<file path="config.mk">
export PLATFORM = asap7
export DESIGN_NAME = cache_line_store
export DESIGN_NICKNAME = d
export VERILOG_FILES = /design/src/rtl/cache_line_store.sv
export SDC_FILE = /design/constraint.sdc
export NUM_CORES = 2
export LEC_CHECK = 0
export BUFFER_PORTS_ARGS = -buffer_cell BUFx2_ASAP7_75t_R
export CAP_MARGIN = 20
export CORE_ASPECT_RATIO = 1.25
export CORE_MARGIN = 1.5
export CORE_UTILIZATION = 63
export CORNER = TC
export DETAILED_ROUTE_END_ITERATION = 7
export GPL_TIMING_DRIVEN = 0
export HOLD_SLACK_MARGIN = 15.0
export PLACE_DENSITY = 0.82
export RECOVER_POWER = 100
export SYNTH_ARGS = -nofsm -noshare
export SYNTH_HDL_FRONTEND = slang
export SYNTH_MEMORY_MAX_BITS = 65536
export SYNTH_SLANG_ARGS = --single-unit
</file>
<file path="constraint.sdc">
# times in ps, capacitances in fF
create_clock -name clk -period 540 [get_ports clk]
set_input_delay 54 -clock clk [delete_from_list [all_inputs] [get_ports clk]]
set_output_delay 54 -clock clk [all_outputs]
set_load 2 [all_outputs]
</file>
<file path="src/rtl/cache_line_store.sv">
// cache_line_store: direct-mapped, write-through / no-write-allocate cache
// line store with a single outstanding line refill.
//
// Ports:
//   clk, rst_n            single clock, synchronous active-low reset
//   req_valid/req_write   CPU request strobe and direction (1 = write)
//   req_addr/req_wdata    word address {tag, index, offset} and write data
//   req_ready             high only while idle; a request is taken on valid & ready
//   rsp_valid/rsp_hit     one-cycle response pulse and its hit result
//   rsp_rdata             read data for read responses (zero for writes)
//   fill_req/fill_addr    refill request and line base {tag, index, 0}
//   fill_valid/fill_data  refill beats, ascending word offset, only used in FILL
module cache_line_store #(
    parameter int WIDTH    = 32,
    parameter int ADDR_W   = 10,
    parameter int INDEX_W  = 5,
    parameter int OFFSET_W = 2
) (
    input  logic              clk,
    input  logic              rst_n,
    input  logic              req_valid,
    input  logic              req_write,
    input  logic [ADDR_W-1:0] req_addr,
    input  logic [WIDTH-1:0]  req_wdata,
    output logic              req_ready,
    output logic              rsp_valid,
    output logic [WIDTH-1:0]  rsp_rdata,
    output logic              rsp_hit,
    output logic              fill_req,
    output logic [ADDR_W-1:0] fill_addr,
    input  logic              fill_valid,
    input  logic [WIDTH-1:0]  fill_data
);

    localparam int TAG_W = ADDR_W - INDEX_W - OFFSET_W;
    localparam int LINES = 1 << INDEX_W;
    localparam int WORDS = 1 << OFFSET_W;

    typedef enum logic [1:0] {
        ST_IDLE = 2'd0,
        ST_FILL = 2'd1,
        ST_RESP = 2'd2
    } state_t;

    state_t                      state_r;
    logic                        ready_r;
    logic [LINES-1:0]            valid_r;
    logic [TAG_W-1:0]            tag_mem_r  [LINES];
    logic [WIDTH-1:0]            data_mem_r [LINES*WORDS];
    logic [OFFSET_W-1:0]         beat_r;
    logic [TAG_W-1:0]            miss_tag_r;
    logic [INDEX_W-1:0]          miss_index_r;
    logic [OFFSET_W-1:0]         miss_offset_r;
    logic [WIDTH-1:0]            cap_data_r;
    logic                        rsp_valid_r;
    logic                        rsp_hit_r;
    logic [WIDTH-1:0]            rsp_rdata_r;
    logic                        fill_req_r;
    logic [ADDR_W-1:0]           fill_addr_r;

    logic [TAG_W-1:0]            req_tag_s;
    logic [INDEX_W-1:0]          req_index_s;
    logic [OFFSET_W-1:0]         req_offset_s;
    logic                        hit_s;
    logic                        accept_s;
    logic                        beat_last_s;
    logic                        beat_is_req_s;

    // Address split, hit lookup and handshake qualifiers.
    always_comb begin
        req_tag_s     = req_addr[ADDR_W-1 -: TAG_W];
        req_index_s   = req_addr[OFFSET_W +: INDEX_W];
        req_offset_s  = req_addr[OFFSET_W-1:0];
        hit_s         = 1'b0;
        if (valid_r[req_index_s] && (tag_mem_r[req_index_s] == req_tag_s)) begin
            hit_s = 1'b1;
        end else begin
            hit_s = 1'b0;
        end
        accept_s      = req_valid && ready_r;
        beat_last_s   = (beat_r == OFFSET_W'(WORDS - 1));
        beat_is_req_s = (beat_r == miss_offset_r);
    end

    // Control FSM, valid bits, beat counter and all registered outputs.
    always_ff @(posedge clk) begin
        if (!rst_n) begin
            state_r       <= ST_IDLE;
            ready_r       <= 1'b1;
            valid_r       <= '0;
            beat_r        <= '0;
            miss_tag_r    <= '0;
            miss_index_r  <= '0;
            miss_offset_r <= '0;
            cap_data_r    <= {WIDTH{1'b0}};
            rsp_valid_r   <= 1'b0;
            rsp_hit_r     <= 1'b0;
            rsp_rdata_r   <= {WIDTH{1'b0}};
            fill_req_r    <= 1'b0;
            fill_addr_r   <= {ADDR_W{1'b0}};
        end else begin
            // Responses are single-cycle pulses unless re-armed below.
            rsp_valid_r <= 1'b0;
            rsp_hit_r   <= 1'b0;
            case (state_r)
                ST_IDLE: begin
                    if (accept_s) begin
                        if (req_write) begin
                            rsp_valid_r <= 1'b1;
                            rsp_hit_r   <= hit_s;
                            rsp_rdata_r <= {WIDTH{1'b0}};
                        end else if (hit_s) begin
                            rsp_valid_r <= 1'b1;
                            rsp_hit_r   <= 1'b1;
                            rsp_rdata_r <= data_mem_r[{req_index_s, req_offset_s}];
                        end else begin
                            state_r       <= ST_FILL;
                            ready_r       <= 1'b0;
                            fill_req_r    <= 1'b1;
                            fill_addr_r   <= {req_tag_s, req_index_s, {OFFSET_W{1'b0}}};
                            miss_tag_r    <= req_tag_s;
                            miss_index_r  <= req_index_s;
                            miss_offset_r <= req_offset_s;
                            beat_r        <= '0;
                        end
                    end
                end
                ST_FILL: begin
                    if (fill_valid) begin
                        if (beat_is_req_s) begin
                            cap_data_r <= fill_data;
                        end
                        beat_r <= beat_r + OFFSET_W'(1);
                        if (beat_last_s) begin
                            valid_r[miss_index_r] <= 1'b1;
                            fill_req_r            <= 1'b0;
                            state_r               <= ST_RESP;
                            rsp_valid_r           <= 1'b1;
                            // The requested word may be arriving on this very beat.
                            rsp_rdata_r           <= beat_is_req_s ? fill_data : cap_data_r;
                        end
                    end
                end
                ST_RESP: begin
                    state_r <= ST_IDLE;
                    ready_r <= 1'b1;
                end
                default: begin
                    state_r    <= ST_IDLE;
                    ready_r    <= 1'b1;
                    fill_req_r <= 1'b0;
                end
            endcase
        end
    end

    // Tag and word storage: deliberately not reset, qualified by valid_r.
    always_ff @(posedge clk) begin
        if (rst_n) begin
            if ((state_r == ST_IDLE) && accept_s && req_write && hit_s) begin
                data_mem_r[{req_index_s, req_offset_s}] <= req_wdata;
            end
            if ((state_r == ST_FILL) && fill_valid) begin
                data_mem_r[{miss_index_r, beat_r}] <= fill_data;
                if (beat_last_s) begin
                    tag_mem_r[miss_index_r] <= miss_tag_r;
                end
            end
        end
    end

    assign req_ready = ready_r;
    assign rsp_valid = rsp_valid_r;
    assign rsp_hit   = rsp_hit_r;
    assign rsp_rdata = rsp_rdata_r;
    assign fill_req  = fill_req_r;
    assign fill_addr = fill_addr_r;

endmodule

</file>
Yosys cells after proc, flatten, opt, wreduce, memory -nomap -nowiden
Memories as Yosys holds them, arrays and structs flattened.
Index checks and enable logic that the tools add are counted.
{"block": "classes", "addsub": 1, "bitwise": 5, "mux": 52, "n_eq_ne": 11, "n_reduce_logical": 19, "magnitude_cmp": 3}
{"cell": "$mux W32", "count": 7}
{"cell": "$pmux W32 S2", "count": 1}
{"cell": "$or A32 B32 Y32", "count": 1}
{"cell": "$reduce_or A32 Y1", "count": 1}
{"cell": "$mux W1", "count": 27}
{"cell": "$mux W2", "count": 9}
{"cell": "$reduce_and A5 Y1", "count": 3}
{"cell": "$lt A5 B6 Y1 const B", "count": 2}
{"cell": "$ne A2 B2 Y1 const B", "count": 5}
{"cell": "$pmux W2 S2", "count": 2}
{"cell": "$reduce_and A4 Y1", "count": 2}
{"cell": "$logic_and A1 B1 Y1", "count": 7}
{"cell": "$mux W7", "count": 1}
{"cell": "$reduce_and A3 Y1", "count": 2}
{"cell": "$reduce_and A6 Y1", "count": 1}
{"cell": "$bmux W1 S5", "count": 1}
{"cell": "$demux W1 S5", "count": 1}
{"cell": "$ge A5 B1 Y1 const B", "count": 1}
{"cell": "$eq A2 B2 Y1 const B", "count": 2}
{"cell": "$not A1 Y1", "count": 4}
{"cell": "$pmux W1 S2", "count": 2}
{"cell": "$eq A3 B3 Y1", "count": 1}
{"cell": "$ne A3 B3 Y1 const B", "count": 1}
{"cell": "$pmux W1 S3", "count": 1}
{"cell": "other kinds (6)", "count": 6}
{"block": "word_totals", "mem_bits_rw": 4192, "wordCells": 106, "n_memories": 2, "ff_bits": 122}
{"memory": "data_mem_r", "depth": 128, "word_bits": 32, "rd": 1, "rd_clocked_by_memory_dff": 0, "write_ports": 1, "line": "49", "rtl": "logic [WIDTH-1:0] data_mem_r [LINES*WORDS];"}
{"memory": "tag_mem_r", "depth": 32, "word_bits": 3, "rd": 1, "rd_clocked_by_memory_dff": 0, "write_ports": 1, "line": "48", "rtl": "logic [TAG_W-1:0] tag_mem_r [LINES];"}

Depth between registers and ports, before layout
{"block": "logic_depth", "ltp_word": 9, "depth_mapped": 17, "mapped_depth_nobuf": 10}

Least setup slack after synthesis
No wires, ideal clock.
{"block": "synth_path", "path_type": "input-to-reg", "from": "input req_addr[3]", "to": "memory data_mem_r[48][13]", "t_required_ps": 522.0, "setup_time_ps": 18.0, "arrival_ps": 462.9, "n_path_buf": 7, "slack_ps": 59.2, "cell_stages": 17, "path_cell_list": "BUFx6f INVx5 BUFx6f NAND2x1 AO33x2 OA211x2 OR4x1 XOR2x2 OR4x1 BUFx6f BUFx12f BUFx12f AO211x2 BUFx12f BUFx12f NAND2x1 OA21x2"}
{"block": "synth_between", "elab_chain_len": 9, "elab_cells_between_ends": 12, "classes_between": "eq/ne: 1; mux: 8; reduce/logical: 2; memory: 1"}
{"element": "from (decl)", "line": "23", "rtl": "input logic [ADDR_W-1:0] req_addr,"}
{"element": "$mem_v2 Z32 W3 or $bmux W1 S5 (tied branches)"}
{"element": "$eq A3 B3 Y1 or $mux W1 (tied branches)", "line": "75", "rtl": "if (valid_r[req_index_s] && (tag_mem_r[req_index_s] == req_tag_s)) begin"}
{"element": "$logic_and A1 B1 Y1", "line": "75"}
{"element": "$mux W1", "line": "75"}
{"element": "$logic_and A1 B1 Y1", "line": "160", "rtl": "if ((state_r == ST_IDLE) && accept_s && req_write && hit_s) begin"}
{"element": "$mux W1", "line": "160"}
{"element": "$mux W1", "line": "159", "rtl": "if (rst_n) begin"}
{"element": "$mux W1 (implied by the code)", "line": "161", "rtl": "data_mem_r[{req_index_s, req_offset_s}] <= req_wdata;"}
{"element": "$mux W1 (no line)"}
{"element": "to (decl)", "line": "49"}
Parallel ways exist; a longest one is shown, timed or not. The select of a mux whose other input is x is not followed.

Final worst setup path
{"block": "layout_path", "from": "register state_r[0]", "to": "memory data_mem_r[46][17]"}
{"block": "layout_between", "elab_chain_len": 8, "elab_cells_between_ends": 16, "classes_between": "eq/ne: 1; mux: 9; reduce/logical: 6"}
{"element": "from (decl)", "line": "45", "rtl": "state_t state_r;"}
{"element": "from (signal assigned)", "line": "88", "rtl": "state_r <= ST_IDLE;"}
{"element": "from (signal assigned)", "line": "117", "rtl": "state_r <= ST_FILL;"}
{"element": "from (signal assigned)", "line": "137", "rtl": "state_r <= ST_RESP;"}
{"element": "parallel branches: the longest is 8 deep, another holds $reduce_or A32 Y1"}
Several ways; the timed one is not identified.

==> reports/metrics.yaml <==
grt:
  grt_pass1_vias: 190000
  grt_remaining_overflow: 0
  grt_max_degree: 27
  grt_pass1_wl_um: 146000
  gr-usage-all-layers_pct: 25.0
routing:
  via_per_inst: 9.66
  wl_m2_um: 27500
  wl_m3_um: 49300
  ant_nets: 0
  wire_per_inst_um: 4.70
  wl_m4_um: 23500
  totalWireLength_um: 113000
  firstDrtPassIters: 6
  drtIter0Drc: 6693
  vias: 233000
  drcViolationCount: 0
timing:
  finalSetupViolations: 2943
  finalCritPeriodShare_pct: 107
  finalCriticalPeriod_ps: 579
  worst_pin_slew_ps: 266
  skew_ps: 17.4
  max_freq_ghz: 1.73
  rsz0062_at_grt: "yes"
  setup_tns_ps: -27008
  hold_violations: 0
  slew_headroom_pct: 16.8
  setup_ws_ps: -39.2
  final_max_slew_viol_count: 0
clock_network:
  cts_tree: "done"
  htreeDepth: 4
  cts_buffer_depth: 4
  clk_pin_slew_ps: 20
  cts_root_buf: "BUFx16f"
  worstSkewPairLatency_ps: 148
  numCtsBuffers: 213
  clock_sinks: 4306
synthesis:
  yosysSeqAreaShare_pct: 42.3
  synth-simple-area-share_pct: 22.3
  synthFlopType: "DFFHQNx1"
  synth_comb_area_leader: "compound AO/OA/AOI/OAI gates"
  synth_xor_area_share_pct: 0.0270
  synth_cell_type_count: 35
  syn_area_per_cell_sq_um: 0.133
  synth_area_sq_um: 2970
  ys_warn_count: 1
  synth-seq-cells: 4306
  synthCells: 22300
  async_reset_ff_share_pct: 0
  synth_fa_ha_area_share_pct: 0
  synth_compound_area_share_pct: 26.5
placement:
  preCtsSetupSlack_ps: -139
  post-place-cells: 23200
  place_hpwl_um: 84700
  place.gp.congestion: 0.778
  io_buffers: 115
critical_path:
  path_class: "flop to flop"
  critPathTopFamily: "buffers and inverters"
  worstSetupStartpointType: "flop"
  r2r_setup_slack_ps: -39
  rr_worst_depth: 12
  crit_start: "state_r[0]$_SDFFE_PN0P_"
  cp.depth: 12
  critPathCaptureType: "flop"
  critPathMaxFanout: 12
  cp-endpoint: "data_mem_r[46][17]$_DFFE_PP_"
  reg2reg_from: "state_r[0]$_SDFFE_PN0P_"
  worstPathArrival_ps: 705
  critical_path_buf_inv_count: 5
  crit_chain: "INVx2, AND3x2, BUFx2, AO21x1, OAI21x1, OR3x2, BUFx6f, AO211x2, BUFx12f, BUFx4, NAND2x1, OA21x2"
  slowest_delay_ps: 70
  slowest_stage: "OR3x2"
  crit_required_ps: 666
  timing.rr.end: "data_mem_r[46][17]$_DFFE_PP_"
floorplan:
  core-area_sq_um: 4690
  start_util_pct: 63.3
  die_w_um: 64.4
  pin_count: 125
  die_h_um: 79.8
  fp-row-count: 283
  dieArea_sq_um: 5140
outcome:
  status: "complete, but fails checks"
  violations: "setup timing"
finish:
  diodes: 0
  area_delta_synth_final_pct: 7.13
  final_nets: 23200
  stdcell_count: 24100
  drive_gt1_share_pct: 41.0
  final_cell_mix: "6,373 x NAND2x1, 4,306 x DFFHQNx1, 4,235 x OA21x2"
  post-route-util_pct: 67.8
  final_common_cell: "NAND2x1"
power:
  powerDensity_nw_per_um2: 6410
  p_leak_uw: 3.46
  vdd_ir_drop_max_uv: 4540
job:
  maxCapViolations: 0
min_path:
  hold_depth: 6
  hold_class: "input port to flop"
-- worst min path at each step --
stage	from	to	slack (ps)
floorplan	valid_r[13]$_SDFFE_PN0P_	valid_r[13]$_SDFFE_PN0P_	50
global placement	valid_r[29]$_SDFFE_PN0P_	valid_r[29]$_SDFFE_PN0P_	51
detailed placement	valid_r[23]$_SDFFE_PN0P_	valid_r[23]$_SDFFE_PN0P_	51
CTS	req_wdata[23]	data_mem_r[7][23]$_DFFE_PP_	15
global route	req_wdata[21]	data_mem_r[117][21]$_DFFE_PP_	32
finish	fill_data[22]	cap_data_r[22]$_SDFFE_PN0P_	32
-- state kept, by name, summed over array words and instances, names as in the netlist --
name / count
miss_index_r: 4
fill_addr: 1
cap_data_r: 32
rsp_valid: 1
fill_req: 1
miss_tag_r: 3
data_mem_r: 4096
miss_offset_r: 2
valid_r: 32
tag_mem_r: 96
state_r: 2
rsp_rdata: 32
rsp_hit: 1
req_ready: 1
beat_r: 2
-- where the power goes --
part | switching (uW) | internal (uW) | total, uW
sequential | 132 | 9690 | 9820
combinational | 1490 | 792 | 2290
clock | 3500 | 4780 | 8280
total | 5130 | 15300 | 20400
-- tightest hold or removal path: cells and delay by family --
family                 cells  cell delay, ps
AOI/OAI and AO/OA          2              52
buffers and inverters      4              83
-- per-stage QoR --
stage | hold WS, ps | cell area [sq um] | total power (uW)
4_1_cts | 15.2 | 3160 | 20100
5_1_grt | 32.2 | 3180 | 20400
6_report | 32.0 | 3180 | 20400
2_1_floorplan | 49.6 | 2970 | 11500
3_5_place_dp | 51.2 | 3000 | 12200
3_3_place_gp | 50.7 | 3000 | 12200
-- cells in the mapped netlist (260+ instances only) --
cell type / instances / area, sq um
AO32x1: 260 / 30.3
OA211x2: 1081 / 126
DFFHQNx1: 4306 / 1260
AND2x2: 317 / 27.7
AO33x2: 405 / 59.0
NAND2x1: 6389 / 559
BUFx2: 1611 / 117
INVx1: 1099 / 48.1
AOI21x1: 770 / 89.8
BUFx3: 292 / 25.5
OA21x2: 4235 / 432
OR4x1: 519 / 53.0
-- cell type report --
class,instances,area [sq um]
flip-flops and latches,4306,1260
inverters,1102,48.3
clock inverters,53,5.88
clock buffers,334,115
tie cells,2,0.0875
fillers,23400,1510
multi-input cells,14600,1450
repair buffers,638,54.4
well taps,851,24.8
plain buffers,2259,226
-- cell families after synthesis --
group | after synthesis
simple gates | 7494
compound gates | 7079
flops | 4306
buf+inv | 3380
xor+xnor | 5
other cells | 1
-- metal layers --
| layer | part of all wire (%) | track usage (%) |
|---|---|---|
| M3 | 43 | 46.9 |
| M6 | 0.49 | 0.0345 |
| M2 | 24 | 45.0 |
| M7 | 0.15 | 0.0780 |
| M4 | 21 | 16.1 |
| M5 | 11 | 16.1 |
-- repair_timing --
action,CTS,global route
gates resized for setup,350,222
setup buffers,41,76
hold buffers,349,0
pin swaps,31,5
hold endpoints to repair,684,0
gates cloned,11,52
setup endpoints to repair,4066,3554
No activity file was read; power rests on OpenSTA's default activity.
